<file path="src/rtl/seven_seg_scan.sv">
// Four-digit multiplexed seven-segment scanner: synchronizes the 400 Hz divider
// output into a scan tick, blanks anodes for a guard interval between digits.
module seven_seg_scan #(
    parameter int GUARD_CYCLES  = 1000,
    parameter bit BLANK_LEADING = 1'b0
) (
    input  logic        clk_100Mhz,
    input  logic        reset_n,
    input  logic        clk_400Hz,
    input  logic        enable,
    input  logic [15:0] value,
    input  logic [3:0]  dp,
    output logic [3:0]  an,
    output logic [6:0]  seg,
    output logic        dp_out,
    output logic [1:0]  digit_sel
);

    typedef enum logic [1:0] {
        ST_IDLE  = 2'd0,
        ST_GUARD = 2'd1,
        ST_SHOW  = 2'd2
    } state_t;

    localparam logic [17:0] GUARD_LAST = 18'(GUARD_CYCLES - 1);

    state_t      state_r, state_s;
    logic [17:0] guard_cnt_r, guard_cnt_s;
    logic [1:0]  digit_sel_r, digit_sel_s;
    logic [1:0]  next_sel_s;
    logic [3:0]  an_r, an_s;
    logic [6:0]  seg_r, seg_s;
    logic        dp_out_r, dp_out_s;
    logic [15:0] shadow_value_r, shadow_value_s;
    logic [3:0]  shadow_dp_r, shadow_dp_s;
    logic        sync1_r, sync2_r, sync3_r;
    logic        tick_s;

    function automatic logic [6:0] hex_to_seg(input logic [3:0] nib);
        logic [6:0] pat;
        case (nib)
            4'h0:    pat = 7'b1000000;
            4'h1:    pat = 7'b1111001;
            4'h2:    pat = 7'b0100100;
            4'h3:    pat = 7'b0110000;
            4'h4:    pat = 7'b0011001;
            4'h5:    pat = 7'b0010010;
            4'h6:    pat = 7'b0000010;
            4'h7:    pat = 7'b1111000;
            4'h8:    pat = 7'b0000000;
            4'h9:    pat = 7'b0010000;
            4'hA:    pat = 7'b0001000;
            4'hB:    pat = 7'b0000011;
            4'hC:    pat = 7'b1000110;
            4'hD:    pat = 7'b0100001;
            4'hE:    pat = 7'b0000110;
            4'hF:    pat = 7'b0001110;
            default: pat = 7'b1111111;
        endcase
        return pat;
    endfunction

    // Digit i >= 1 goes dark when it and every more significant nibble are zero.
    function automatic logic [6:0] digit_pattern(input logic [15:0] val, input logic [1:0] idx);
        logic [3:0] nib;
        logic       blank;
        case (idx)
            2'd0: begin
                nib   = val[3:0];
                blank = 1'b0;
            end
            2'd1: begin
                nib   = val[7:4];
                blank = BLANK_LEADING && (val[15:4] == 12'h000);
            end
            2'd2: begin
                nib   = val[11:8];
                blank = BLANK_LEADING && (val[15:8] == 8'h00);
            end
            2'd3: begin
                nib   = val[15:12];
                blank = BLANK_LEADING && (val[15:12] == 4'h0);
            end
            default: begin
                nib   = 4'h0;
                blank = 1'b1;
            end
        endcase
        return blank ? 7'b1111111 : hex_to_seg(nib);
    endfunction

    // Three-flop synchronizer for the asynchronous divider output.
    always_ff @(posedge clk_100Mhz or negedge reset_n) begin
        if (!reset_n) begin
            sync1_r <= 1'b0;
            sync2_r <= 1'b0;
            sync3_r <= 1'b0;
        end else begin
            sync1_r <= clk_400Hz;
            sync2_r <= sync1_r;
            sync3_r <= sync2_r;
        end
    end

    assign tick_s     = sync2_r & ~sync3_r;
    assign next_sel_s = digit_sel_r + 2'd1;

    // Next-state and next-output logic for the scan FSM.
    always_comb begin
        state_s        = state_r;
        guard_cnt_s    = guard_cnt_r;
        digit_sel_s    = digit_sel_r;
        an_s           = an_r;
        seg_s          = seg_r;
        dp_out_s       = dp_out_r;
        shadow_value_s = shadow_value_r;
        shadow_dp_s    = shadow_dp_r;
        if (!enable) begin
            state_s     = ST_IDLE;
            guard_cnt_s = 18'd0;
            digit_sel_s = 2'd0;
            an_s        = 4'b1111;
            seg_s       = 7'b1111111;
            dp_out_s    = 1'b1;
        end else begin
            case (state_r)
                ST_IDLE: begin
                    shadow_value_s = value;
                    shadow_dp_s    = dp;
                    seg_s          = digit_pattern(value, 2'd0);
                    dp_out_s       = ~dp[0];
                    digit_sel_s    = 2'd0;
                    an_s           = 4'b1111;
                    guard_cnt_s    = 18'd0;
                    state_s        = ST_GUARD;
                end
                ST_GUARD: begin
                    if (guard_cnt_r == GUARD_LAST) begin
                        state_s     = ST_SHOW;
                        an_s        = ~(4'b0001 << digit_sel_r);
                        guard_cnt_s = 18'd0;
                    end else begin
                        an_s        = 4'b1111;
                        guard_cnt_s = guard_cnt_r + 18'd1;
                    end
                end
                ST_SHOW: begin
                    if (tick_s) begin
                        digit_sel_s = next_sel_s;
                        an_s        = 4'b1111;
                        guard_cnt_s = 18'd0;
                        state_s     = ST_GUARD;
                        // A new frame starts on wrap: digit 0 shows the fresh snapshot.
                        if (next_sel_s == 2'd0) begin
                            shadow_value_s = value;
                            shadow_dp_s    = dp;
                            seg_s          = digit_pattern(value, 2'd0);
                            dp_out_s       = ~dp[0];
                        end else begin
                            seg_s          = digit_pattern(shadow_value_r, next_sel_s);
                            dp_out_s       = ~shadow_dp_r[next_sel_s];
                        end
                    end else begin
                        an_s = ~(4'b0001 << digit_sel_r);
                    end
                end
                default: begin
                    state_s     = ST_IDLE;
                    guard_cnt_s = 18'd0;
                    digit_sel_s = 2'd0;
                    an_s        = 4'b1111;
                    seg_s       = 7'b1111111;
                    dp_out_s    = 1'b1;
                end
            endcase
        end
    end

    // State and registered-output flops.
    always_ff @(posedge clk_100Mhz or negedge reset_n) begin
        if (!reset_n) begin
            state_r        <= ST_IDLE;
            guard_cnt_r    <= 18'd0;
            digit_sel_r    <= 2'd0;
            an_r           <= 4'b1111;
            seg_r          <= 7'b1111111;
            dp_out_r       <= 1'b1;
            shadow_value_r <= 16'h0000;
            shadow_dp_r    <= 4'b0000;
        end else begin
            state_r        <= state_s;
            guard_cnt_r    <= guard_cnt_s;
            digit_sel_r    <= digit_sel_s;
            an_r           <= an_s;
            seg_r          <= seg_s;
            dp_out_r       <= dp_out_s;
            shadow_value_r <= shadow_value_s;
            shadow_dp_r    <= shadow_dp_s;
        end
    end

    assign an        = an_r;
    assign seg       = seg_r;
    assign dp_out    = dp_out_r;
    assign digit_sel = digit_sel_r;

endmodule

</file>
<file path="config.mk">
export PLATFORM = asap7
export DESIGN_NAME = seven_seg_scan
export DESIGN_NICKNAME = d
export VERILOG_FILES = /design/src/rtl/seven_seg_scan.sv
export SDC_FILE = /design/constraint.sdc
export NUM_CORES = 1
export LEC_CHECK = 0
export CAP_MARGIN = 20
export CORE_AREA = 1 1 10.2 10.4
export CORNER = BC
export CTS_CLUSTER_DIAMETER = 25
export DETAILED_ROUTE_END_ITERATION = 8
export DIE_AREA = 0 0 11.2 11.4
export DONT_BUFFER_PORTS = 1
export PLACE_DENSITY_LB_ADDON = 0.3
export SLEW_MARGIN = 25
export SYNTH_ARGS = -nofsm -noshare
export SYNTH_HDL_FRONTEND = slang
export SYNTH_SLANG_ARGS = --single-unit
</file>
<file path="constraint.sdc">
# times in ps, capacitances in fF
create_clock -name clk_100Mhz -period 220 [get_ports clk_100Mhz]
set_input_delay 11 -clock clk_100Mhz [delete_from_list [all_inputs] [get_ports clk_100Mhz]]
set_output_delay 11 -clock clk_100Mhz [all_outputs]
set_load 2 [all_outputs]
</file>
* Yosys cells after proc, flatten, opt, wreduce, memory -nomap -nowiden
Memory sizes are Yosys's and may differ from the RTL's.
Index checks and enable logic that the tools add are counted.
** Storage, ports and cells
- Bits in registers :: 57
- Bits in read-only memories :: 336
- Input port bits :: 24
- Output and inout port bits :: 14
- Memories :: 3
** Operators by class
- Add/sub/neg operators :: 2
- $lt $le $gt $ge :: 1
- Equality and inequality tests :: 11
- Shifts and indexed selects :: 1
- Mux-type cells :: 42
- Bitwise logic cells :: 5
- Reduce and logical (&&, ||, !) cells :: 7
** Memory list
- (name not given) :: depth 16, width 7, read ports 1, clocked after Yosys merged registers in 0, wr ports 0, line 41 : case (nib)
- (name not given) :: depth 16, width 7, read ports 1, clocked after Yosys merged registers in 0, wr ports 0, line 41
- (name not given) :: depth 16, width 7, read ports 1, clocked after Yosys merged registers in 0, wr ports 0, line 41
** Operators with widths (number)
- $mux W18 :: 3
- $mux W4 :: 9
- $pmux W18 S2 :: 1
- $mux W16 :: 2
- $pmux W16 S2 :: 1
- $mux W7 :: 4
- $pmux W7 S3 :: 1
- $add A18 B1 Y18 const B :: 1
- $eq A18 B10 Y1 const B :: 1
- $pmux W4 S2 :: 2
- $pmux W4 S3 :: 1
- $mux W2 :: 5
- $mux W1 :: 9
- $eq A2 B2 Y1 const B :: 3
- $ne A2 B2 Y1 const B :: 3
- $ne A3 B3 Y1 const B :: 2
- $pmux W2 S3 :: 1
- $eq A2 B1 Y1 const B :: 2
- $logic_not A2 Y1 :: 2
- $not A4 Y4 :: 1
- $pmux W2 S2 :: 1
- $reduce_and A2 Y1 :: 2
- $reduce_and A4 Y1 :: 1
- $shl A1 B2 Y4 const A :: 1
- 8 further kinds :: 10

* Logic depth before layout (Yosys ltp)
Gate-level depths: netlist of the first run.
- Depth in word-level cells :: 13
- Depth in mapped cells :: 9

* Worst setup path after synthesis of the first run
Ideal clock, no wire load.
- Path kind :: flip-flop to flip-flop
- Start :: register guard_cnt_r[0]
- End :: register guard_cnt_r[17]
- Library setup time :: 14.6 ps
- Arrival time :: 213.1 ps
- Path slack :: -7.7 ps
- Stages on the path, launching flop included :: 7
- Path buffers :: 1
- Path through :: DFFASRHQNx1 > BUFx3 > OR4x1 > OR5x1 > OR5x1 > XOR2x2 > AND2x4
** On the way
- Word-level cells in the longest chain between the ends :: 4
- Elaborated cells on any way between the ends :: 5
** Ends and longest elaborated chain
- start, declared :: line 28 : logic [17:0] guard_cnt_r, guard_cnt_s;
- start signal, assigned :: line 192 : guard_cnt_r <= guard_cnt_s;
- $add A18 B1 Y18 / $eq A18 B10 Y1 (equally long branches) :: line 144, 138
- $mux W18 (*) :: line 138 : if (guard_cnt_r == GUARD_LAST) begin
- $pmux W18 S2 (*) :: line 126 : case (state_r)
- $mux W18 (*) :: line 118 : if (!enable) begin
Mark *: on every way between the ends. The rest lies on a longest branch, timed or not.
A chain may end at the register's enable or synchronous reset.

* Worst setup path in the final report of the first run
- Start :: register digit_sel_r[1], in the netlist digit_sel[1]
- End :: register seg_r[5], in the netlist seg[5]
** On the way
- Word-level cells in the longest chain between the ends :: 13
- Elaborated cells on any way between the ends :: 16
** Ends and longest elaborated chain
- start, declared :: line 29 : logic [1:0] digit_sel_r, digit_sel_s;
- start signal, assigned :: line 193 : digit_sel_r <= digit_sel_s;
- $add A2 B1 Y2 (*) :: line 106 : assign next_sel_s = digit_sel_r + 2'd1;
- $eq A2 B2 Y1 / $eq A2 B1 Y1 (equally long branches) :: line 67 : case (idx)
- $pmux W4 S3 :: line 67
- $mux W4 :: line 154 : if (next_sel_s == 2'd0) begin
- $mux W4 :: line 148 : if (tick_s) begin
- $mux W4 :: line 126
- $mux W4 :: line 118
- $mem_v2 Z16 W7
- $mux W7 :: line 89 : return blank ? 7'b1111111 : hex_to_seg(nib);
- $mux W7 (*) :: line 154
- $mux W7 (*) :: line 148
- $pmux W7 S3 (*) :: line 126
- $mux W7 (*) :: line 118
- end signal, assigned :: line 195 : seg_r <= seg_s;
- end, declared :: line 32 : logic [6:0] seg_r, seg_s;
Mark *: on every way between the ends. The rest lies on a longest branch, timed or not. The select of a mux whose other input is x is not followed.

==> results.cfg, run 1 <==
[final_layout]
ff_latch_area_um2 = 19.71
fin_cells = 543
final_area_um2 = 58.60
syn2layout_area_growth_pct = 26.42
drive_gt1_share_pct = 39.16
antenna_cells = 0
fill_cells = 434
multi_input_area_um2 = 22.67
nets = 498

[drt]
dr_total_vias = 3597
m4WireLength_um = 92
ant_nets = 0
drcViolationCount = 0
wl_per_cell_um = 1.711
wl_m2_um = 338
totalWireLength_um = 929
via_per_inst = 6.624
drtIter0Drc = 78
dr.pass1.iters = 4
wl_m3_um = 486

[logic_synthesis]
synth.distinct_cells = 44
async_flop_share_pct = 100.0
synth_top_area_cell = DFFASRHQNx1
synth_fa_ha_area_share_pct = 0.5662
avgSynthCellArea_um2 = 0.1439
synth_most_common_cell = DFFASRHQNx1
synth_comb_area_leader = simple AND/OR/NAND/NOR gates
yosysSeqAreaShare_pct = 42.53
synth_common_cells = DFFASRHQNx1, AO21x1, INVx1
yosys_warnings = 1
synth-simple-area-share_pct = 23.37
ys_ff_latch = 52
synth_top_area_share_pct = 42.53
yosys-top-cells-area = DFFASRHQNx1, AO21x1, NOR2x1
synth_ff_type = DFFASRHQNx1
synth_compound_area_share_pct = 22.62
synthCells = 322
synth_xor_area_share_pct = 2.139
netlist_area_um2 = 46.35

[setup_path]
crit_chain = BUFx3 -> INVx6 -> AND2x4 -> AO221x2 -> BUFx3 -> MAJx2 -> OA211x2 -> AOI211x1
critPathRequiredTime_ps = 248
critical_path_class = reg -> reg
path_max_fanout = 9
worstSetupEndpointType = flop
crit_top_cell = BUFx3
critPathMaxStageDelay_ps = 52
slowest_stage = DFFASRHQNx1
worstPathArrival_ps = 251
start_kind = flop

[pwr]
ir_worst_vdd_uv = 5416
p_int_mw = 0.5945
p_seq_share_pct = 39.2
leakage_nw = 31.61
switching_share_pct = 37.05
power.share.clock_pct = 18.6
powerDensity_nw_per_um2 = 16120
comb_power_share_pct = 42.2
p_switching_mw = 0.3499

[place]
preCtsSetupSlack_ps = -2.627
gp_congestion = 0.5691
dp_hpwl_um = 614.7
dp_cells = 454
io_buffers = 0
placed_area_um2 = 51.41

[floorplanning]
row_count = 34
core_area_um2 = 83.78
die_y_um = 11.40
die_w_um = 11.20
initial_utilization_pct = 55.33
die-area_um2 = 127.7
ios = 38

[clock_tree]
clk_pin_slew_ps = 37
cts.sinks = 52
cts_buffers = 5
clk_latency_ps = 44
clock-root-buffer = BUFx2
h-tree-depth = 2
clk_path_buf_depth = 2
cts_tree = done

[grt]
grt_max_degree = 53
grtUsagem3_pct = 18.08
busiest_layer = M2
grt_pass1_wl_um = 1495
use_m4_pct = 2.318
grt_use_m2_pct = 20.82
grt_pass1_vias = 3217
grtUsageTotal_pct = 8.747
gr-total-overflow = 0

[timing]
layout_setup_ws_ps = -2.106
slew_headroom_pct = 43.41
period_needed_ps = 222.1
maxSlewViolCount = 0
fmax_mhz = 4502
setup_violations = 3
period_share_pct = 101.0
worst_pin_slew_ps = 181.1
hold_violations = 0
grt_setup_unrepaired = yes
skew_ps = 5.330

[run_status]
outcome = finished with violations
violations = negative setup slack

[job]
maxCapViolCount = 0

[hold_path]
hold_path.class = in -> reg
-- worst max-delay path, delay by kind of cell (launching register included) --
kind,cells,cell delay [ps]
AOI/OAI and AO/OA,3,65
buffers and inverters,3,48
and+or+nand+nor,1,18
adders and majority gates,1,20
DFF,1,52
-- repair_timing --
item	CTS	global route
gates resized for setup	2	5
hold endpoints to repair	91	10
gates cloned	0	1
hold buffers	61	9
setup endpoints to repair	8	20
pin swaps	2	4
setup buffers	1	9
-- power groups by stage --
stage	Combinational [mW]	Sequential, mW	Clock (mW)
2_1_floorplan	0.308	0.369	0
3_3_place_gp	0.325	0.376	0
3_5_place_dp	0.331	0.376	0
4_1_cts	0.370	0.368	0.177
5_1_grt	0.416	0.372	0.187
6_report	0.398	0.370	0.176
-- layer usage --
layer | share of wire (%) | up-vias
M1 | - | 1362
M2 | 36 | 1968
M3 | 52 | 251
M4 | 9.9 | 16
M5 | 1.3 | 0
M6 | 0 | 0
M7 | 0 | -
-- cell usage in the layout (no fill, tap or decap), types with 3 or more instances in the layout --
| cell | instances |
|---|---|
| AND2x2 | 11 |
| AND2x4 | 3 |
| AND3x1 | 11 |
| AND4x1 | 4 |
| AND5x1 | 4 |
| AO21x1 | 32 |
| AO221x2 | 3 |
| AO32x1 | 3 |
| AOI21x1 | 5 |
| AOI221x1 | 5 |
| BUFx2 | 75 |
| BUFx3 | 39 |
| BUFx6f | 5 |
| DFFASRHQNx1 | 52 |
| INVx1 | 31 |
| NAND2x1 | 19 |
| NOR2x1 | 26 |
| OA211x2 | 10 |
| OA21x2 | 11 |
| OAI21x1 | 10 |
| OR2x2 | 8 |
| OR3x1 | 18 |
| OR4x1 | 5 |
| TIEHIx1 | 52 |
| XOR2x2 | 3 |
-- final timing paths --
| path | startpoint | end | slack, ps | cells past startpoint |
|---|---|---|---|---|
| max in group asynchronous | reset_n | seg[5] | 137 | 2 |
| min in group asynchronous | reset_n | guard_cnt_r[9] | 8 | 2 |
| max reg2reg | digit_sel[1] | seg[5] | -2 | 8 |
| min | value[2] | seg[6] | 0.8 | 4 |
| max | digit_sel[1] | seg[5] | -2 | 8 |
| min reg2reg | sync1_r | sync2_r | 33 | 1 |
-- layout make-up --
class	instances	share of cell area (%)
clock buffer	6	0.9206
clock inverter	2	0.2986
inverter	34	2.787
multi-input combinational	213	38.69
sequential	52	33.64
tap	68	3.384
tie	52	3.882
timing repair buffer	116	16.40
-- kinds of logic (layout without fill, tap and decap cells) --
logic type	Yosys count	count (layout)
simple gates	116	116
compound gates	89	89
buf+inv	56	158
flops	52	52
xor+xnor	6	6
fa+ha+maj	2	2
other cells	1	52
-- metrics by stage --
stage | setup TNS [ps] | hold WS (ps) | power [mW] | utilization, %
5_1_grt | -19.77 | 0.09153 | 0.9752 | 69.94
3_5_place_dp | -3.994 | -4.567 | 0.7068 | 61.36
4_1_cts | -13.16 | 0.006918 | 0.9157 | 67.66
2_1_floorplan | -4.427 | -14.79 | 0.6777 | -
6_report | -4.152 | 0.8087 | 0.9444 | 69.94
3_3_place_gp | -0.2987 | -4.576 | 0.7015 | 61.36
-- registers in the layout, indices dropped and copies added, names as in the netlist --
register / count
digit_sel: 2
an: 4
shadow_value_r: 12
sync2_r: 1
sync3_r: 1
guard_cnt_r: 18
shadow_dp_r: 3
seg: 7
dp_out: 1
sync1_r: 1
state_r: 2
Power figures use the tool's default switching activity.
==> run 2, diff against run 1 <==
==> constraint.sdc (replaced) <==
# times in ps, capacitances in fF
create_clock -name clk_100Mhz -period 220 [get_ports clk_100Mhz]
set_input_delay 44 -clock clk_100Mhz [delete_from_list [all_inputs] [get_ports clk_100Mhz]]
set_output_delay 44 -clock clk_100Mhz [all_outputs]
set_load 2 [all_outputs]
==> run 2 against run 1 <==
The flow still finishes with violations (negative setup slack). Sequential share of layout area grew 2.4 points. Clock skew is 0.65 ps lower. Design area decreased by 6.6%. Combinational power is 7.5% lower. Sequential power hardly changed. Core utilization shrank 4.6 points. Cell count down 9.8%. Setup slack gained 1.6 ps. Critical path type unchanged. Highest routed layer unchanged.
==> results.cfg, run 2 (synthesized netlist as in run 1, its figures left out) <==
[grt]
gr-total-overflow = 0
grt_pass1_wl_um = 1338
grt_pass1_vias = 2977
grtUsageTotal_pct = 7.779
grt_max_degree = 53

[clock_tree]
cts_tree = done
clk_pin_slew_ps = 35
clk_latency_ps = 43
h-tree-depth = 2
cts_buffers = 5
clk_path_buf_depth = 2
clock-root-buffer = BUFx2
cts.sinks = 52

[final_layout]
largest_reg_flops = 18
syn2layout_area_growth_pct = 18.09
nets = 445
top_register = guard_cnt_r
drive_gt1_share_pct = 31.52
ff_latch_area_um2 = 19.71
final_area_um2 = 54.73
multi_input_area_um2 = 22.67
antenna_cells = 0
fin_util_pct = 65.33
final_cell_mix = DFFASRHQNx1, TIEHIx1, BUFx3, AO21x1, INVx1
fill_cells = 481

[floorplanning]
row_count = 34
ios = 38
initial_utilization_pct = 55.33
die-area_um2 = 127.7
core_area_um2 = 83.78
die_y_um = 11.40
die_w_um = 11.20

[drt]
wl_per_cell_um = 1.647
via_per_inst = 6.596
ant_nets = 0
totalWireLength_um = 807
drcViolationCount = 0
dr_total_vias = 3232
dr.pass1.iters = 3
drtIter0Drc = 67

[place]
gp_congestion = 0.5691
io_buffers = 0
dp_hpwl_um = 614.7
placed_area_um2 = 51.41
preCtsSetupSlack_ps = -2.627

[timing]
layout_setup_ws_ps = -0.5314
grt_setup_unrepaired = yes
setup_violations = 1
period_share_pct = 100.2
skew_ps = 4.679
worst_pin_slew_ps = 183.4
fin_setup_tns_ps = -0.5314
fmax_mhz = 4535
maxSlewViolCount = 0
hold_violations = 0
period_needed_ps = 220.5
slew_headroom_pct = 42.70

[hold_path]
holdPathEnd = sync1_r
holdPathStages = 2
min_from = clk_400Hz
hold_path.class = in -> reg

[pwr]
power.total_mw = 0.9100
leakage_nw = 29.27
ir_worst_vdd_uv = 4947
powerDensity_nw_per_um2 = 16630

[setup_path]
critical_path_class = reg -> reg
rrSetupSlack_ps = -0.5
worstSetupEndpointType = flop
critPathRequiredTime_ps = 248
worstPathArrival_ps = 249
start_kind = flop
rr_worst_depth = 8
timing.rr.start = digit_sel[1]
path_max_fanout = 9
r2r_end = seg[5]

[run_status]
violations = negative setup slack
outcome = finished with violations

[job]
maxCapViolCount = 0
run 2: cell types whose count changed in the layout (fill, tap and decap cells not counted):
| cell | delta |
|---|---|
| BUFx3 | -1 |
| BUFx4f | +1 |
| BUFx2 | -52 |
| BUFx4 | -1 |
run 2: stage by stage:
step,instances,hold slack [ps]
5_1_grt,490,5.157
3_3_place_gp,454,28.42
4_1_cts,481,7.362
2_1_floorplan,373,18.21
6_report,490,8.155
3_5_place_dp,454,28.43
run 2: how the worst max path moves through the flow:
stage / start / endpoint / slack [ps] / cells after the start
6_report: digit_sel[1] / seg[5] / -0.5 / 8
3_5_place_dp: digit_sel[1] / seg[5] / -3 / 7
3_3_place_gp: digit_sel[1] / seg[5] / -0.3 / 7
2_1_floorplan: guard_cnt_r[0] / guard_cnt_r[17] / -4 / 6
5_1_grt: digit_sel[0] / seg[3] / -5 / 9
4_1_cts: digit_sel[1] / seg[1] / -4 / 8
run 2: layout make-up:
type / instances / area share, %
tap: 68 / 3.623
tie: 52 / 4.156
inverter: 34 / 2.983
sequential: 52 / 36.02
clock buffer: 6 / 0.9856
timing repair buffer: 63 / 10.50
clock inverter: 2 / 0.3197
multi-input combinational: 213 / 41.42
run 2: power breakdown:
part	leakage, nW	switching, mW	internal [mW]
combinational	22.9	0.178	0.189
clock	0.500	0.116	0.0584
sequential	5.84	0.0378	0.330
total	29.3	0.332	0.578
run 2: layer usage:
layer / part of all wire [%] / vias up / wire length [µm] / GRT usage (%)
M2: 38 / 1777 / 308 / 18.90
M3: 50 / 182 / 404 / 15.23
M4: 9.7 / 17 / 78 / 2.413
M5: 1.9 / 0 / 15 / 1.624
M6: 0 / 0 / 0 / 0
M7: 0 / - / 0 / 0
M1: - / 1256 / - / -
run 2: critical path, cell delays in order (launching register included):
cell	delay [ps]
DFFASRHQNx1	52
BUFx3	23
INVx6	7
AND2x4	18
AO221x2	33
BUFx3	18
MAJx2	20
OA211x2	22
AOI211x1	10
run 2: what timing repair did:
action	in CTS	in global routing
endpoints found under the hold margin	68	0
setup endpoints to repair	8	20
setup buffers	1	8
gates cloned	0	1
pin swaps	2	9
resized for setup	2	5
hold buffers	18	0
==> run 3, diff against run 2 <==
--- a/config.mk
+++ b/config.mk
@@ -6,11 +6,13 @@
 export NUM_CORES = 1
 export LEC_CHECK = 0
 export CAP_MARGIN = 20
-export CORE_AREA = 1 1 10.2 10.4
+export CELL_PAD_IN_SITES_DETAIL_PLACEMENT = 1
+export CELL_PAD_IN_SITES_GLOBAL_PLACEMENT = 2
+export CORE_AREA = 1 1 12.1 12.3
 export CORNER = BC
 export CTS_CLUSTER_DIAMETER = 25
 export DETAILED_ROUTE_END_ITERATION = 8
-export DIE_AREA = 0 0 11.2 11.4
+export DIE_AREA = 0 0 13.1 13.3
 export DONT_BUFFER_PORTS = 1
 export PLACE_DENSITY_LB_ADDON = 0.3
 export SLEW_MARGIN = 25
==> run 3 against run 2 <==
The run now ends clean. Critical path depth stayed put. Sequential power hardly changed. Flip-flop and latch count stayed put. Maximum frequency up 2.0%. Critical path type unchanged. First-iteration DRC count rose by 10%. Clock power up 10%. Via count up 0.71%. Core utilization down 21 points. Design area rose by 0.27%. Global-route usage decreased by 1.1 points. Register-to-register slack improved by 4 ps. Highest routed layer unchanged.
==> results.cfg, run 3 (synthesized netlist as in run 1, its figures left out) <==
[grt]
grtUsageTotal_pct = 6.632
grt_pass1_vias = 3114
grt_max_degree = 53
gr-total-overflow = 0
grt_pass1_wl_um = 1512

[final_layout]
syn2layout_area_growth_pct = 18.40
fill_cells = 803
drive_gt1_share_pct = 30.62
antenna_cells = 0
top_register = guard_cnt_r
fin_cells = 500
fin_util_pct = 44.78
nets = 441
largest_reg_flops = 18
final_cell_mix = DFFASRHQNx1, TIEHIx1, BUFx3, AO21x1, INVx1

[timing]
layout_setup_ws_ps = 3.802
worst_pin_slew_ps = 199.0
fin_setup_tns_ps = 0
skew_ps = 3.278
hold_violations = 0
period_needed_ps = 216.2
maxSlewViolCount = 0
setup_violations = 0
grt_setup_unrepaired = yes
fmax_mhz = 4625
period_share_pct = 98.27
slew_headroom_pct = 37.80

[floorplanning]
core_area_um2 = 122.5
ios = 38
initial_utilization_pct = 37.82
row_count = 41
die_w_um = 13.10
die_y_um = 13.30
die-area_um2 = 174.2

[pwr]
p_seq_share_pct = 40.1
leakage_nw = 28.86
ir_worst_vdd_uv = 5733
power.share.clock_pct = 20.9
p_int_mw = 0.5808
switching_share_pct = 36.79
comb_power_share_pct = 38.9
powerDensity_nw_per_um2 = 16740
p_switching_mw = 0.3380

[clock_tree]
cts.sinks = 52
cts_tree = done
clk_latency_ps = 45
clk_pin_slew_ps = 24
cts_buffers = 5
h-tree-depth = 2
clock-root-buffer = BUFx4
clk_path_buf_depth = 2

[place]
dp_cells = 472
gp_congestion = 0.5540
preCtsSetupSlack_ps = 7.335
io_buffers = 0
dp_hpwl_um = 684.9

[drt]
totalWireLength_um = 908
dr.pass1.iters = 4
dr_total_vias = 3255
ant_nets = 0
wl_per_cell_um = 1.816
via_per_inst = 6.510
drcViolationCount = 0
drtIter0Drc = 74

[setup_path]
worstSetupEndpointType = flop
worstPathArrival_ps = 247
crit_top_cell = BUFx3
start_kind = flop
critPathMaxStageDelay_ps = 48
critical_path_class = reg -> reg
crit_chain = BUFx3 -> INVx6 -> AND2x4 -> AO221x2 -> BUFx3 -> MAJx2 -> OA211x2 -> AOI211x1
slowest_stage = DFFASRHQNx1
path_max_fanout = 9
critPathRequiredTime_ps = 251

[run_status]
outcome = complete, no violations

[hold_path]
hold_path.class = in -> reg

[job]
maxCapViolCount = 0
==> run 3: layout make-up <==
| type | count | area, µm² | share of cell area (%) |
|---|---|---|---|
| Clock inverter | 2 | 0.4228 | 0.7705 |
| Timing Repair Buffer | 59 | 5.249 | 9.564 |
| Tie cell | 52 | 2.274 | 4.145 |
| Tap cell | 82 | 2.391 | 4.357 |
| Sequential cell | 52 | 19.71 | 35.92 |
| Inverter | 34 | 1.633 | 2.976 |
| Multi-Input combinational cell | 213 | 22.61 | 41.21 |
| Clock buffer | 6 | 0.5832 | 1.063 |
==> run 3: path summary, 6_finish.rpt <==
kind                               from              to  slack (ps)  depth (start not counted)
min                           clk_400Hz         sync1_r           7                          2
max in group asynchronous       reset_n          seg[6]         106                          1
min reg2reg                     sync1_r         sync2_r          32                          1
max                        digit_sel[1]          seg[5]           4                          8
max reg2reg                digit_sel[1]          seg[5]           4                          8
min in group asynchronous       reset_n  guard_cnt_r[7]          27                          1
==> run 3: power by group through the flow <==
stage	sequential, mW	clock [mW]	combinational (mW)
after global routing	0.373	0.207	0.378
after CTS	0.369	0.199	0.356
after detailed placement	0.378	0	0.340
after floorplan	0.369	0	0.308
final	0.369	0.192	0.358
after global placement	0.378	0	0.337
==> run 3: critical path: cells and delay by family (launching register included) <==
kind,cells,cell delay (ps)
adders and majority gates,1,21
AOI/OAI and AO/OA,3,64
buffers and inverters,3,48
and+or+nand+nor,1,18
DFF,1,48
==> run 3: layer usage <==
layer | up-vias | routed length [µm] | track usage, %
M7 | - | 0 | 0
M6 | 0 | 0 | 0
M5 | 0 | 19 | 1.587
M4 | 19 | 69 | 2.265
M3 | 131 | 417 | 12.04
M2 | 1855 | 401 | 16.97
M1 | 1250 | - | -
==> run 3: what timing repair did <==
action                     4_1_cts  5_1_grt
hold endpoints to repair        68        0
setup buffers                    0        2
resized for setup                0        3
setup endpoints to repair        0       12
hold buffers                    18        0
==> run 3: through the flow <==
step	power [mW]	hold slack [ps]	area (µm²)
final	0.9188	7.396	54.88
after global routing	0.9575	4.829	54.88
after CTS	0.9244	5.811	54.66
after detailed placement	0.7174	28.18	52.34
after global placement	0.7144	28.30	52.34
after floorplan	0.6777	18.21	48.67
